$ cat src/rtl/seg7_pkg.sv
// Shared types, glyph table and pin-polarity helper for the 7-segment scanner.
package seg7_pkg;

  typedef logic [6:0] seg_t;  // {g,f,e,d,c,b,a}, active-high

  localparam seg_t SEG_BLANK = 7'h00;

  localparam seg_t HEX_TO_SEG [16] = '{
    7'h3F, 7'h06, 7'h5B, 7'h4F,   // 0 1 2 3
    7'h66, 7'h6D, 7'h7D, 7'h07,   // 4 5 6 7
    7'h7F, 7'h6F, 7'h77, 7'h7C,   // 8 9 A b
    7'h39, 7'h5E, 7'h79, 7'h71    // C d E F
  };

  // Maps an active-high pattern to the pin level; callers truncate to their width.
  function automatic logic [15:0] drive_level(input logic [15:0] active_high,
                                              input bit          active_low);
    return active_low ? ~active_high : active_high;
  endfunction

endpackage

$ cat src/rtl/seg7_tick_gen.sv
// Free-running modulo-MOD counter with a combinational pulse on its last count.
module seg7_tick_gen #(
  parameter int unsigned MOD = 50000,
  parameter int unsigned W   = 16
) (
  input  logic         clk,
  input  logic         rst,
  output logic [W-1:0] cnt,
  output logic         wrap
);

  always_comb begin
    wrap = (cnt == W'(MOD - 1));
  end

  always_ff @(posedge clk) begin
    if (rst) begin
      cnt <= '0;
    end else if (wrap) begin
      cnt <= '0;
    end else begin
      cnt <= cnt + 1'b1;
    end
  end

endmodule

$ cat src/rtl/nexys_7seg_mux.sv
// Time-multiplexed N-digit 7-segment driver with blanking, PWM brightness and polarity control.
// Optional blinking per digit is built when SEG7_BLINK_EN is defined.
module nexys_7seg_mux
  import seg7_pkg::*;
#(
  parameter int unsigned NUM_DIGITS         = 8,
  parameter int unsigned CLKS_PER_DIGIT     = 50000,
  parameter int unsigned BLANK_CLKS         = 500,
  parameter bit          ANODE_ACTIVE_LOW   = 1'b1,
  parameter bit          CATHODE_ACTIVE_LOW = 1'b1
`ifdef SEG7_BLINK_EN
  ,
  parameter int unsigned BLINK_FRAMES       = 64
`endif
) (
  input  logic                  clk,
  input  logic                  rst,
  input  seg_t                  seg_in [NUM_DIGITS],
  input  logic [NUM_DIGITS-1:0] hex_mode,
  input  logic [NUM_DIGITS-1:0] dp_in,
  input  logic [NUM_DIGITS-1:0] digit_en,
  input  logic [3:0]            brightness,
`ifdef SEG7_BLINK_EN
  input  logic [NUM_DIGITS-1:0] blink_mask,
`endif
  output logic [NUM_DIGITS-1:0] anodes,
  output logic [6:0]            cathodes,
  output logic                  dp
);

  localparam int unsigned CNT_W = (CLKS_PER_DIGIT > 1) ? $clog2(CLKS_PER_DIGIT) : 1;
  localparam int unsigned IDX_W = $clog2(NUM_DIGITS);
  localparam int unsigned SPAN  = CLKS_PER_DIGIT - BLANK_CLKS;

  typedef logic [CNT_W:0] len_t;

  localparam len_t                  BLANK_LEN = len_t'(BLANK_CLKS);
  localparam logic [IDX_W-1:0]      LAST_IDX  = IDX_W'(NUM_DIGITS - 1);
  localparam logic [NUM_DIGITS-1:0] ANODE_OFF = NUM_DIGITS'(drive_level(16'h0000, ANODE_ACTIVE_LOW));
  localparam logic [6:0]            CATH_OFF  = 7'(drive_level(16'h0000, CATHODE_ACTIVE_LOW));
  localparam logic                  DP_OFF    = 1'(drive_level(16'h0000, CATHODE_ACTIVE_LOW));

  if (BLANK_CLKS >= CLKS_PER_DIGIT) begin : g_bad_blank
    $error("nexys_7seg_mux: BLANK_CLKS must be less than CLKS_PER_DIGIT");
  end
  if (NUM_DIGITS < 2) begin : g_bad_digits
    $error("nexys_7seg_mux: NUM_DIGITS must be at least 2");
  end

  function automatic len_t on_len_for(input logic [3:0] b);
    if (b == 4'hF) begin
      return len_t'(SPAN);
    end
    return len_t'((SPAN * 32'(b)) >> 4);
  endfunction

  logic [CNT_W-1:0] cnt;
  logic             wrap;
  logic [IDX_W-1:0] idx;

  seg7_tick_gen #(
    .MOD (CLKS_PER_DIGIT),
    .W   (CNT_W)
  ) u_tick (
    .clk  (clk),
    .rst  (rst),
    .cnt  (cnt),
    .wrap (wrap)
  );

  always_ff @(posedge clk) begin
    if (rst) begin
      idx <= '0;
    end else if (wrap) begin
      idx <= (idx == LAST_IDX) ? '0 : idx + 1'b1;
    end
  end

  logic blink_dark;

`ifdef SEG7_BLINK_EN
  localparam int unsigned FR_W = (BLINK_FRAMES > 1) ? $clog2(BLINK_FRAMES) : 1;

  logic [FR_W-1:0] frame_cnt;
  logic            blink_on;

  always_ff @(posedge clk) begin
    if (rst) begin
      frame_cnt <= '0;
      blink_on  <= 1'b1;
    end else if (wrap && (idx == LAST_IDX)) begin
      if (frame_cnt == FR_W'(BLINK_FRAMES - 1)) begin
        frame_cnt <= '0;
        blink_on  <= ~blink_on;
      end else begin
        frame_cnt <= frame_cnt + 1'b1;
      end
    end
  end

  always_comb begin
    blink_dark = blink_mask[idx] && !blink_on;
  end
`else
  always_comb begin
    blink_dark = 1'b0;
  end
`endif

  seg_t slot_seg;
  logic slot_dp;
  logic slot_en;
  len_t slot_len;

  seg_t cur_seg;
  logic cur_dp;
  logic cur_en;
  len_t cur_len;
  len_t cnt_ext;
  logic lit;
  logic [NUM_DIGITS-1:0] anode_hi;

  // On the slot's first cycle the slot registers are still being loaded, so
  // the live inputs are used directly; this keeps BLANK_CLKS == 0 correct.
  always_comb begin
    cur_seg = slot_seg;
    cur_dp  = slot_dp;
    cur_en  = slot_en;
    cur_len = slot_len;
    if (cnt == '0) begin
      cur_seg = hex_mode[idx] ? HEX_TO_SEG[seg_in[idx][3:0]] : seg_in[idx];
      cur_dp  = dp_in[idx];
      cur_en  = digit_en[idx] && !blink_dark;
      cur_len = on_len_for(brightness);
    end
    cnt_ext  = {1'b0, cnt};
    lit      = cur_en && (cnt_ext >= BLANK_LEN) && (cnt_ext < BLANK_LEN + cur_len);
    anode_hi = '0;
    if (lit) begin
      anode_hi[idx] = 1'b1;
    end
  end

  always_ff @(posedge clk) begin
    if (rst) begin
      slot_seg <= SEG_BLANK;
      slot_dp  <= 1'b0;
      slot_en  <= 1'b0;
      slot_len <= '0;
    end else if (cnt == '0) begin
      slot_seg <= cur_seg;
      slot_dp  <= cur_dp;
      slot_en  <= cur_en;
      slot_len <= cur_len;
    end
  end

  always_ff @(posedge clk) begin
    if (rst) begin
      anodes   <= ANODE_OFF;
      cathodes <= CATH_OFF;
      dp       <= DP_OFF;
    end else begin
      anodes   <= NUM_DIGITS'(drive_level(16'(anode_hi), ANODE_ACTIVE_LOW));
      cathodes <= 7'(drive_level(16'(lit ? cur_seg : SEG_BLANK), CATHODE_ACTIVE_LOW));
      dp       <= 1'(drive_level(16'(lit && cur_dp), CATHODE_ACTIVE_LOW));
    end
  end

endmodule
$ cat config.mk
export PLATFORM = ihp-sg13g2
export DESIGN_NAME = nexys_7seg_mux
export DESIGN_NICKNAME = d
export VERILOG_FILES = /design/src/rtl/seg7_pkg.sv /design/src/rtl/seg7_tick_gen.sv /design/src/rtl/nexys_7seg_mux.sv
export SDC_FILE = /design/constraint.sdc
export NUM_CORES = 1
export LEC_CHECK = 0
export ABC_AREA = 1
export BUFFER_PORTS_ARGS = -buffer_cell sg13g2_buf_4
export CAP_MARGIN = 40
export CORE_MARGIN = 22
export CORE_UTILIZATION = 45
export DETAILED_ROUTE_END_ITERATION = 8
export PLACE_DENSITY = 0.8
export SKIP_CTS_REPAIR_TIMING = 1
export SYNTH_ARGS = -nofsm -noshare
export SYNTH_HDL_FRONTEND = slang
export SYNTH_SLANG_ARGS = --single-unit
export TNS_END_PERCENT = 1
$ cat constraint.sdc
create_clock -name clk -period 3.5 [get_ports clk]
set_input_delay 0 -clock clk [delete_from_list [all_inputs] [get_ports clk]]
set_output_delay 0 -clock clk [all_outputs]
set_load 0.05 [all_outputs]
$ cat ihp-sg13g2_excerpts/config.mk
# From ihp-sg13g2/config.mk (excerpt)
# A value set with ?= is a default, which the design's own settings replace.
export DONT_USE_CELLS += \
sg13g2_lgcp_1 \
sg13g2_sighold \
sg13g2_slgcp_1 \
sg13g2_dfrbp_2
export IO_PLACER_V ?= Metal2
export IO_PLACER_H ?= Metal3
export CORE_MARGIN ?= 17.5
export PLACE_DENSITY ?= 0.65
export MIN_ROUTING_LAYER    ?= Metal2
export MAX_ROUTING_LAYER    ?= Metal5
$ cat ihp-sg13g2_excerpts/tech.lef
# From ihp-sg13g2/lef/sg13g2_tech.lef (excerpt)
LAYER Metal1
  TYPE ROUTING ;
  DIRECTION HORIZONTAL ;
  PITCH 0.42 ;
  WIDTH 0.16 ;
END Metal1
LAYER Metal2
  TYPE ROUTING ;
  DIRECTION VERTICAL ;
  PITCH 0.48 ;
  WIDTH 0.20 ;
END Metal2
LAYER Metal3
  TYPE ROUTING ;
  DIRECTION HORIZONTAL ;
  PITCH 0.42 ;
  WIDTH 0.20 ;
END Metal3
LAYER Metal4
  TYPE ROUTING ;
  DIRECTION VERTICAL ;
  PITCH 0.48 ;
  WIDTH 0.20 ;
END Metal4
LAYER Metal5
  TYPE ROUTING ;
  DIRECTION HORIZONTAL ;
  PITCH 0.42 ;
  WIDTH 0.20 ;
END Metal5
# From ihp-sg13g2/lef/sg13g2_stdcell.lef (excerpt)
SITE CoreSite
  CLASS CORE ;
  SIZE 0.48 BY 3.78 ;
END CoreSite
$ cat ihp-sg13g2_excerpts/setRC.tcl
# From ihp-sg13g2/setRC.tcl (excerpt)
# kohm/um and pF/um, for estimates until the routed wires are extracted.
set_layer_rc -layer Metal2 -resistance 2.53519E-03 -capacitance 1.69121E-04
set_layer_rc -layer Metal3 -resistance 1.54329E-03 -capacitance 1.82832E-04
set_layer_rc -layer Metal4 -resistance 6.31424E-04 -capacitance 1.66454E-04
set_layer_rc -layer Metal5 -resistance 6.84051E-04 -capacitance 8.57431E-05
set_wire_rc -signal -resistance 2.07259E-03 -capacitance 1.73072E-04
set_wire_rc -clock -resistance 2.48603E-03 -capacitance 1.44812E-04
$ cat ihp-sg13g2_excerpts/cells.lib
/* An excerpt, not the whole library; the values are those that the flow read. It holds, for a
   selection of cell families, the type with the most instances after synthesis (run 1). It also
   covers part of the worst setup path after synthesis (run 1). Some of that path's arcs have their
   delay table, with only the index points near the path's slews and loads. Where several tables fit
   an arc's edges, the slowest sets its delay; tables that set no delay on this path are left out.
   Further tables are examples, with their first few index points only. Everything else is left out.
   */
/* ihp-sg13g2/lib/sg13g2_stdcell_typ_1p20V_25C.lib */
library (sg13g2_stdcell_typ_1p20V_25C) {
  delay_model : table_lookup;
  capacitive_load_unit (1,pf);
  leakage_power_unit : "1pW";
  time_unit : "1ns";
  voltage_unit : "1V";
  nom_temperature : 25;
  nom_voltage : 1.2;
  operating_conditions (sg13g2_stdcell_typ_1p20V_25C) {
    process : 1;
    temperature : 25;
    voltage : 1.2;
  }
  lu_table_template (TIMING_DELAY_7x7ds1) {
    variable_1 : input_net_transition;
    variable_2 : total_output_net_capacitance;
  }
  power_lut_template (passive_POWER_7x1ds1) {
    variable_1 : input_transition_time;
  }
  cell (sg13g2_buf_8) {
    area : 23.5872;
    pin (X) {
      direction : "output";
      function : "A";
      timing () {
        related_pin : "A";
        timing_sense : positive_unate;
        timing_type : combinational;
        cell_rise (TIMING_DELAY_7x7ds1) {
          index_1 ("0.0186, 0.0966, 0.174");
          index_2 ("0.001, 0.1872");
          values ( \
            "0.0558704, 0.128711", \
            "0.0936785, 0.167695", \
            "0.118276, 0.194256" \
          );
        }
      }
    }
    pin (A) {
      direction : "input";
      capacitance : 0.00856578;
      rise_capacitance : 0.00870885;
      fall_capacitance : 0.00842272;
    }
  }
  cell (sg13g2_dfrbpq_1) {
    area : 48.9888;
    cell_leakage_power : 510.516;
    pin (Q) {
      direction : "output";
      function : "IQ";
    }
    pin (CLK) {
      direction : "input";
      capacitance : 0.00276968;
      rise_capacitance : 0.00296935;
      fall_capacitance : 0.00253673;
      internal_power () {
        rise_power (passive_POWER_7x1ds1) {
          index_1 ("0.0186, 0.0966, 0.174");
          values ( \
            "0.0110468, 0.0106605, 0.0106869" \
          );
        }
      }
    }
    pin (D) {
      direction : "input";
      capacitance : 0.00141962;
      rise_capacitance : 0.00140953;
      fall_capacitance : 0.00142972;
    }
    pin (RESET_B) {
      direction : "input";
      capacitance : 0.00508666;
      rise_capacitance : 0.00509659;
      fall_capacitance : 0.00507838;
    }
    ff (IQ,IQN) {
      clear : "RESET_B'";
      clocked_on : "CLK";
      next_state : "D";
    }
  }
  cell (sg13g2_inv_2) {
    area : 7.2576;
    pin (Y) {
      direction : "output";
      function : "!(A)";
      timing () {
        related_pin : "A";
        timing_sense : negative_unate;
        timing_type : combinational;
        cell_fall (TIMING_DELAY_7x7ds1) {
          index_1 ("0.0186, 0.0966, 0.174");
          index_2 ("0.001, 0.0468");
          values ( \
            "0.0173028, 0.0716669", \
            "0.0342181, 0.117249", \
            "0.0429622, 0.15119" \
          );
        }
      }
    }
    pin (A) {
      direction : "input";
      capacitance : 0.00567488;
      rise_capacitance : 0.0057764;
      fall_capacitance : 0.00557335;
    }
  }
  cell (sg13g2_nand2_1) {
    area : 7.2576;
    cell_leakage_power : 81.2456;
    pin (Y) {
      direction : "output";
      function : "!(A*B)";
    }
    pin (A) {
      direction : "input";
      capacitance : 0.00288593;
      rise_capacitance : 0.00292764;
      fall_capacitance : 0.00284422;
    }
    pin (B) {
      direction : "input";
      capacitance : 0.00297812;
      rise_capacitance : 0.00309603;
      fall_capacitance : 0.0028602;
    }
  }
  cell (sg13g2_nand3_1) {
    area : 9.072;
    pin (Y) {
      direction : "output";
      function : "!(A*B*C)";
      timing () {
        related_pin : "A";
        timing_sense : negative_unate;
        timing_type : combinational;
        cell_fall (TIMING_DELAY_7x7ds1) {
          index_1 ("0.0966, 0.174, 0.3294");
          index_2 ("0.001, 0.0234, 0.039");
          values ( \
            "0.0694206, 0.217081, 0.310674", \
            "0.0856332, 0.252329, 0.347774", \
            "0.108146, 0.311207, 0.416124" \
          );
        }
      }
    }
    pin (A) {
      direction : "input";
      capacitance : 0.00287977;
      rise_capacitance : 0.00291574;
      fall_capacitance : 0.0028438;
    }
    pin (B) {
      direction : "input";
      capacitance : 0.00300949;
      rise_capacitance : 0.00311491;
      fall_capacitance : 0.00290407;
    }
    pin (C) {
      direction : "input";
      capacitance : 0.00297917;
      rise_capacitance : 0.00310025;
      fall_capacitance : 0.00285809;
    }
  }
  cell (sg13g2_nor2_1) {
    area : 7.2576;
    cell_leakage_power : 82.9235;
    pin (Y) {
      direction : "output";
      function : "!(A+B)";
    }
    pin (A) {
      direction : "input";
      capacitance : 0.00304068;
      rise_capacitance : 0.00301218;
      fall_capacitance : 0.00306918;
    }
    pin (B) {
      direction : "input";
      capacitance : 0.00291906;
      rise_capacitance : 0.00299277;
      fall_capacitance : 0.00284534;
    }
  }
  cell (sg13g2_xnor2_1) {
    area : 14.5152;
    pin (Y) {
      direction : "output";
      function : "!(A^B)";
      timing () {
        related_pin : "B";
        timing_sense : positive_unate;
        timing_type : combinational;
        when : "A";
        cell_fall (TIMING_DELAY_7x7ds1) {
          index_1 ("0.0966, 0.174, 0.3294");
          index_2 ("0.001, 0.0234");
          values ( \
            "0.103958, 0.197621", \
            "0.124748, 0.219568", \
            "0.154555, 0.252014" \
          );
        }
      }
    }
    pin (A) {
      direction : "input";
      capacitance : 0.00562179;
      rise_capacitance : 0.00565498;
      fall_capacitance : 0.0055886;
    }
    pin (B) {
      direction : "input";
      capacitance : 0.00508831;
      rise_capacitance : 0.00510961;
      fall_capacitance : 0.00506701;
    }
  }
}
======== Cells and area after synthesis (run 1), for the excerpt's cell types ========
instances and area
  library cell                   number  total area (µm²)
  nand2_1                        95      689.5
  nor2_1                         90      653.2
  dfrbpq_1                       61      2,988.3
  nand3_1                        32      290.3
  xnor2_1                        6       87.1
  inv_2                          4       29.0
  buf_8                          3       70.8
  types not in the excerpt (27)  304     2,841.7
  total                          595     7,649.9

======== Cell delays on the worst setup path before layout (run 1) ========
Ideal clock, no wire load.
launch
  path type ............................... register to register
  clock arrival at the launching flip-flop .. 0.0000 ns
arcs
  library cell  timing arc  edge in and out  input transition (ns)  output load (pF)  cell delay (ns)  output arrival (ns)
  dfrbpq_1      CLK -> Q    rise -> fall     0.0000                 0.0168            0.1839           0.1839
  buf_16        A -> X      fall -> fall     0.0597                 0.0258            0.0871           0.2710
  nor2_2        A -> Y      fall -> rise     0.0222                 0.0057            0.0545           0.3255
  nand2_2       A -> Y      rise -> fall     0.0490                 0.0058            0.0474           0.3729
  nor2_2        A -> Y      fall -> rise     0.0356                 0.0087            0.0680           0.4409
  inv_2         A -> Y      rise -> fall     0.0584                 0.0089            0.0378           0.4787
  nor2_2        A -> Y      fall -> rise     0.0266                 0.0144            0.0822           0.5609
  buf_8         A -> X      rise -> rise     0.0803                 0.0325            0.0983           0.6592
  nand2_2       A -> Y      rise -> fall     0.0322                 0.0055            0.0417           0.7008
  nand2_2       A -> Y      fall -> rise     0.0324                 0.0057            0.0309           0.7318
  nand2_2       A -> Y      rise -> fall     0.0307                 0.0136            0.0596           0.7913
  nand3_1       A -> Y      fall -> rise     0.0548                 0.0173            0.0894           0.8807
  nor2b_2       A -> Y      rise -> fall     0.0951                 0.0086            0.0526           0.9333
  nand3_1       A -> Y      fall -> rise     0.0352                 0.0039            0.0393           0.9726
  buf_4         A -> X      rise -> rise     0.0511                 0.0202            0.1040           1.0766
  nand4_1       A -> Y      rise -> fall     0.0385                 0.0165            0.1888           1.2654
  nor3_2        C -> Y      fall -> rise     0.2152                 0.0133            0.1537           1.4191
  nand3_1       A -> Y      rise -> fall     0.1442                 0.0108            0.1493           1.5684
  xnor2_1       B -> Y      fall -> fall     0.1287                 0.0088            0.1455           1.7139
  a21oi_2       A2 -> Y     fall -> rise     0.0751                 0.0275            0.1512           1.8652
  buf_8         A -> X      rise -> rise     0.1406                 0.0311            0.1198           1.9850
  nand4_1       C -> Y      rise -> fall     0.0344                 0.0014            0.0878           2.0728
end of the path
  arrival ................................. 2.0728 ns
  required time ........................... 3.3647 ns
  slack ................................... 1.2919 ns

==> results of run 1 <==
==> flip-flops by register name, summed over array words and instances, names as in the netlist <==
| name | count |
|---|---|
| slot_dp | 1 |
| anodes | 8 |
| slot_en | 1 |
| cathodes | 7 |
| slot_len | 17 |
| u_tick.cnt | 16 |
| idx | 3 |
| dp | 1 |
| slot_seg | 7 |
==> power breakdown <==
part,internal [W],switching [W],total (W)
registers,0.000956,0.00000645,0.000963
clock network,0.000346,0.000200,0.000546
logic,0.000116,0.000140,0.000256
==> kinds of logic (layout without fill, tap and decap cells) <==
family	Yosys count	after routing	synth area share (%)
AND/OR/NAND/NOR	316	316	34.44
AO/OA/AOI/OAI	113	113	14.59
buffers and inverters	90	209	9.013
flip-flops	61	61	39.06
XOR/XNOR	11	11	2.087
multiplexers	3	3	0.7115
other	1	61	0.09487
==> Yosys cell counts (4+ instances only) <==
| cell type | number |
|---|---|
| nand2_1 | 95 |
| inv_2 | 4 |
| inv_1 | 53 |
| xor2_1 | 5 |
| nand2b_1 | 18 |
| a21oi_1 | 41 |
| nor3_1 | 26 |
| a22oi_1 | 38 |
| nand3_1 | 32 |
| a21o_1 | 5 |
| nor2_2 | 9 |
| nor2_1 | 90 |
| o21ai_1 | 28 |
| nand4_1 | 14 |
| dfrbpq_1 | 61 |
| and2_1 | 5 |
| nand2_2 | 11 |
| nor2b_1 | 6 |
| buf_1 | 22 |
| buf_4 | 6 |
| xnor2_1 | 6 |
==> per-layer routing <==
metal | GRT usage, % | routed length (um)
Metal4 | 0.2081 | 772
Metal2 | 22.32 | 10290
Metal3 | 11.09 | 6879
Metal5 | 0 | 0
==> final timing paths <==
path / startpoint / endpoint / cells past startpoint
setup / recovery: u_tick.cnt[13] / cathodes[5] / 22
hold / removal: brightness[0] / slot_len[10] / 5
setup reg to reg: u_tick.cnt[13] / cathodes[5] / 22
hold reg to reg: slot_len[9] / slot_len[9] / 2
==> final cells by class <==
| class | count | area (um^2) |
|---|---|---|
| clock buffer | 17 | 391.9 |
| clock inverter | 3 | 16.33 |
| fill | 914 | 6895 |
| inverter | 57 | 317.5 |
| multi-input combinational | 443 | 3966 |
| sequential | 61 | 2988 |
| tie | 61 | 442.7 |
| timing repair buffer | 132 | 1700 |
==> worst register-to-register path: stages, from the launching register on <==
cell and delay, ps:
dfrbpq_1 210, nor2_2 80, nor2b_2 140, nand3_1 180
buf_1 180, nand2_1 110, nand2_2 90, nand2_2 70
nand3_1 180, nor2b_2 100, nand3_1 240, nand4_1 190
nand2_1 120, nor2_1 80, nor2_1 50, nand2_1 40
nand2_1 40, nand2_1 40, nand2_1 60, nand2_2 40
buf_1 150, buf_1 220, nand3_1 120
==> through the flow <==
step,total power (W),cells,setup WS [ps],hold slack (ps)
final,0.001765,774,634.4,42.95
after global routing,0.001838,774,302.8,53.76
after CTS,0.001772,773,681.4,-156.6
after detailed placement,0.001223,753,720.4,184.7
after global placement,0.001217,753,864.0,181.7
after floorplan,0.001138,655,1292,230.0
==> impl_metrics.csv, run 1 <==
group,metric,value,unit
status,outcome,"finished, violations left",
status,violations,"fanout limit",
global_routing,grt_pass1_wl,28110,um
min_path,holdCritPathClass,"primary input to register",
clock_tree,clock-sinks,61,
critical_path,critPathMaxFanout,8,
final_layout,mostFrequentLayoutCell,"buf_4",
synth,seq_area_frac_synth,39.06,%
synth,ys.flop_type,"dfrbpq_1",
critical_path,critPathLaunchType,"register",
final_layout,n_antenna_cell,0,
timing,relSlewSlack,85.97,%
critical_path,regToRegSetupSlack,630,ps
floorplanning,dieArea,30410,um^2
placement,dpl_cell_area,9399,um^2
pwr,peakVddDrop,3.919,mV
floorplanning,initial_core_util,45.77,%
clock_tree,tritoncts,"done",
timing,min_period,2866,ps
synth,synth_warnings,1,
pwr,power_density,179.6,nW/um^2
final_layout,fin_nets,859,
detailed_routing,drt-vias-per-instance,5.729,
detailed_routing,dr_total_vias,4434,
critical_path,worst-path-buf-inv,3,
timing,tightest_slew,351.9,ps
synth,postSynthCellCount,595,
clock_tree,htree_levels,4,
synth,synth_area,7651,um^2
final_layout,fin_area,9823,um^2
final_layout,postLayoutCoreUtil,58.76,%
global_routing,grt_overflow,0,
detailed_routing,wl_per_cell,23.18,um
critical_path,cp-end-kind,"register",
critical_path,crit_top_cell,"nand2_1",
clock_tree,cts-root-buf,"buf_4",
critical_path,worst-setup-path-type,"register to register",
synth,yosysTopAreaCellShare,39.06,%
pwr,leakagePower,489.6,nW
detailed_routing,dr.pass1.iters,4,
critical_path,critical_path.cell_chain,"nor2_2 > nor2b_2 > nand3_1 > buf_1 > nand2_1 > nand2_2 > nand2_2 > nand3_1 > nor2b_2 > nand3_1 > nand4_1 > nand2_1 > nor2_1 > nor2_1 > nand2_1 > nand2_1 > nand2_1 > nand2_1 > nand2_2 > buf_1 > buf_1 > nand3_1",
floorplanning,coreArea,16720,um^2
floorplanning,tap_cells,0,
detailed_routing,drt-total-wl,17940,um
timing,fin_crit_sh,81.87,%
timing,final_hold_viol_count,0,
critical_path,crit_path_max_incr_delay,240,ps
clock_tree,numCtsBuffers,17,
placement,routabilityCongestion,0.4969,
critical_path,required,3690,ps
clock_tree,clk_pin_slew,30,ps
run,max-cap-violations,0,
final_layout,area_delta_synth_final,28.39,%
floorplanning,die_height,174.4,um
final_layout,layout-drive-gt1-share,18.99,%
critical_path,crit_family,"simple AND/OR/NAND/NOR gates",
timing,rsz0062_at_grt,"false",
timing,setup_violations,0,
synth,ys_ff_latch,61,
timing,fin_skew,4.257,ps
detailed_routing,drc,0,
synth,yosys.area.top_type,"dfrbpq_1",
global_routing,grtUsageTotal,8.056,%
clock_tree,clockBufferDepth,2,
floorplanning,io_pins,102,
detailed_routing,drt_iter0_drc,157,
synth,avgSynthCellArea,12.86,um^2
synth,synthTopCellsByArea,"dfrbpq_1 39%, nand2_1 9.0%, nor2_1 8.5%",
floorplanning,fp.dieW,174.4,um
clock_tree,clk_latency,320,ps
floorplanning,rows,34,
critical_path,crit_slowest_cell,"nand3_1",
final_layout,layout_common_cells,"102 x buf_4, 95 x nand2_1, 90 x nor2_1",
synth,synthDistinctLibCells,34,
timing,drv_fanout,1,
critical_path,critical_path_arrival,3050,ps
global_routing,grt_antenna_before_repair,0,
timing,tns,0,ps
placement,io_buffers,101,
timing,drv_slew,0,
timing,fmax,349.0,MHz
global_routing,grt_max_degree,17,
detailed_routing,drtAntennaViolNets,0,
global_routing,grt_pass1_vias,4328,
placement,place.detailed.hpwl,15020,um
(Power assumes the default switching activity.)
==> run 2: changes to the inputs <==
--- a/config.mk
+++ b/config.mk
@@ -11,7 +11,7 @@
 export CORE_MARGIN = 22
 export CORE_UTILIZATION = 45
 export DETAILED_ROUTE_END_ITERATION = 8
-export PLACE_DENSITY = 0.8
+export PLACE_DENSITY = 0.83
 export SKIP_CTS_REPAIR_TIMING = 1
 export SYNTH_ARGS = -nofsm -noshare
 export SYNTH_HDL_FRONTEND = slang
==> constraint.sdc (replaced) <==
create_clock -name clk -period 2.5 [get_ports clk]
set_input_delay 0 -clock clk [delete_from_list [all_inputs] [get_ports clk]]
set_output_delay 0 -clock clk [all_outputs]
set_load 0.05 [all_outputs]
==> run 2 against run 1 <==
  * The run still ends with fanout limit unresolved
  * Die area did not move
  * Critical path depth rose by 4
  * Register-to-register slack got worse by 500 ps
  * Cell count rose by 2.3%
  * Clock-buffer cell count did not move
  * Critical path type unchanged
  * Largest cell class unchanged
==> impl_metrics.csv, run 2 (synthesis gave the netlist of run 1 again) <==
group,metric,value,unit
floorplanning,die_height,174.4,um
critical_path,regToRegSetupSlack,130,ps
timing,drv_slew,0,
detailed_routing,wl_per_cell,23.85,um
timing,relSlewSlack,85.35,%
final_layout,mostFrequentLayoutCell,"buf_4",
timing,fin_crit_sh,94.67,%
final_layout,fin_area,10000,um^2
floorplanning,initial_core_util,45.77,%
critical_path,crit_family,"simple AND/OR/NAND/NOR gates",
clock_tree,clock-sinks,61,
placement,placed_cells,762,
global_routing,grt_max_degree,17,
timing,drv_fanout,1,
detailed_routing,dr_total_vias,4561,
detailed_routing,drt_iter0_drc,264,
placement,routabilityCongestion,0.4939,
final_layout,area_delta_synth_final,30.73,%
global_routing,grt_pass1_vias,4465,
floorplanning,coreArea,16720,um^2
clock_tree,numCtsBuffers,17,
final_layout,reg_top3,"slot_len x17, u_tick.cnt x16, anodes x8",
detailed_routing,wl_metal2,10650,um
final_layout,layout-drive-gt1-share,20.71,%
final_layout,layout_common_cells,"105 x buf_4, 95 x nand2_1, 89 x nor2_1",
timing,fin_skew,7.161,ps
clock_tree,htree_levels,4,
pwr,leakagePower,482.9,nW
placement,dpl_cell_area,9466,um^2
floorplanning,tap_cells,0,
clock_tree,cts-root-buf,"buf_4",
clock_tree,clk_latency,330,ps
timing,setup_violations,0,
detailed_routing,drt-total-wl,18890,um
placement,io_buffers,101,
timing,min_period,2367,ps
global_routing,grt_pass1_wl,28990,um
detailed_routing,drt-vias-per-instance,5.759,
floorplanning,fp.dieW,174.4,um
clock_tree,clk_pin_slew,30,ps
timing,fmax,422.5,MHz
detailed_routing,drtAntennaViolNets,0,
clock_tree,clockBufferDepth,2,
timing,holdWs,44.70,ps
critical_path,worst-setup-path-type,"register to register",
critical_path,critPathMaxFanout,8,
placement,place.detailed.hpwl,15560,um
clock_tree,tritoncts,"done",
detailed_routing,drc,0,
timing,final_hold_viol_count,0,
detailed_routing,dr_wl_metal3,7317,um
critical_path,crit_top_cell,"nand2_1",
pwr,peakVddDrop,7.211,mV
final_layout,fillers,899,
timing,worst_slack,133.2,ps
pwr,p_total,0.002502,W
critical_path,crit_path_max_incr_delay,200,ps
floorplanning,dieArea,30410,um^2
global_routing,grt_antenna_before_repair,0,
status,violations,"fanout limit",
critical_path,crit_slowest_cell,"dfrbpq_2",
global_routing,grtUsageTotal,8.311,%
floorplanning,rows,34,
detailed_routing,dr.pass1.iters,5,
final_layout,n_antenna_cell,0,
min_path,holdCritPathClass,"primary input to register",
critical_path,required,2680,ps
pwr,power_density,250.1,nW/um^2
status,outcome,"finished, violations left",
final_layout,fin_nets,877,
detailed_routing,metal4_length,871,um
placement,preCtsSetupSlack,-66.37,ps
final_layout,layout.cells.non_filler,792,
critical_path,cp-end-kind,"register",
floorplanning,io_pins,102,
critical_path,worst-path-buf-inv,4,
final_layout,regMostFlops,"slot_len",
timing,tightest_slew,367.4,ps
global_routing,grt_overflow,0,
critical_path,critical_path_arrival,2550,ps
run,max-cap-violations,0,
critical_path,critPathLaunchType,"register",
final_layout,largest_reg_flops,17,
[run 2: worst paths after layout]
path	startpoint	endpoint	depth (start not counted)
max	u_tick.cnt[1]	cathodes[2]	26
min	brightness[0]	slot_len[10]	5
max reg2reg	u_tick.cnt[1]	cathodes[2]	26
min reg2reg	u_tick.cnt[0]	u_tick.cnt[0]	1
[run 2: tightest hold or removal path, delay by kind of cell]
family | cells | cell delay, ps
buf+inv | 2 | 120
simple gates | 2 | 110
compound gates | 1 | 100
[run 2: area by class of cell]
type	instances	area, um^2	share of cell area, %
clock buffers	17	391.9	3.918
clock inverters	3	16.33	0.1633
inverters	57	317.5	3.174
multi-input cells	443	3970	39.69
flip-flops and latches	61	2999	29.98
tie cells	61	442.7	4.426
repair buffers	150	1865	18.65
[run 2: through the flow]
| step | setup TNS, ps | util [%] |
|---|---|---|
| after floorplan | 0 | - |
| after global placement | 0 | 56.62 |
| after detailed placement | -733.0 | 56.62 |
| after CTS | -1018 | 59.06 |
| after global routing | -184.0 | 59.83 |
| final | 0 | 59.83 |
[run 2: report_power, final]
part	switching [W]	internal, W
sequential	0.0000102	0.00134
combinational	0.000210	0.000176
clock	0.000282	0.000484
total	0.000502	0.00200
[run 2: per-layer routing]
metal,vias up,GRT usage (%),part of all wire (%)
Metal5,-,0,0.29
Metal4,8,0,4.6
Metal3,162,11.65,39
Metal2,2037,22.98,56
Metal1,2354,-,-
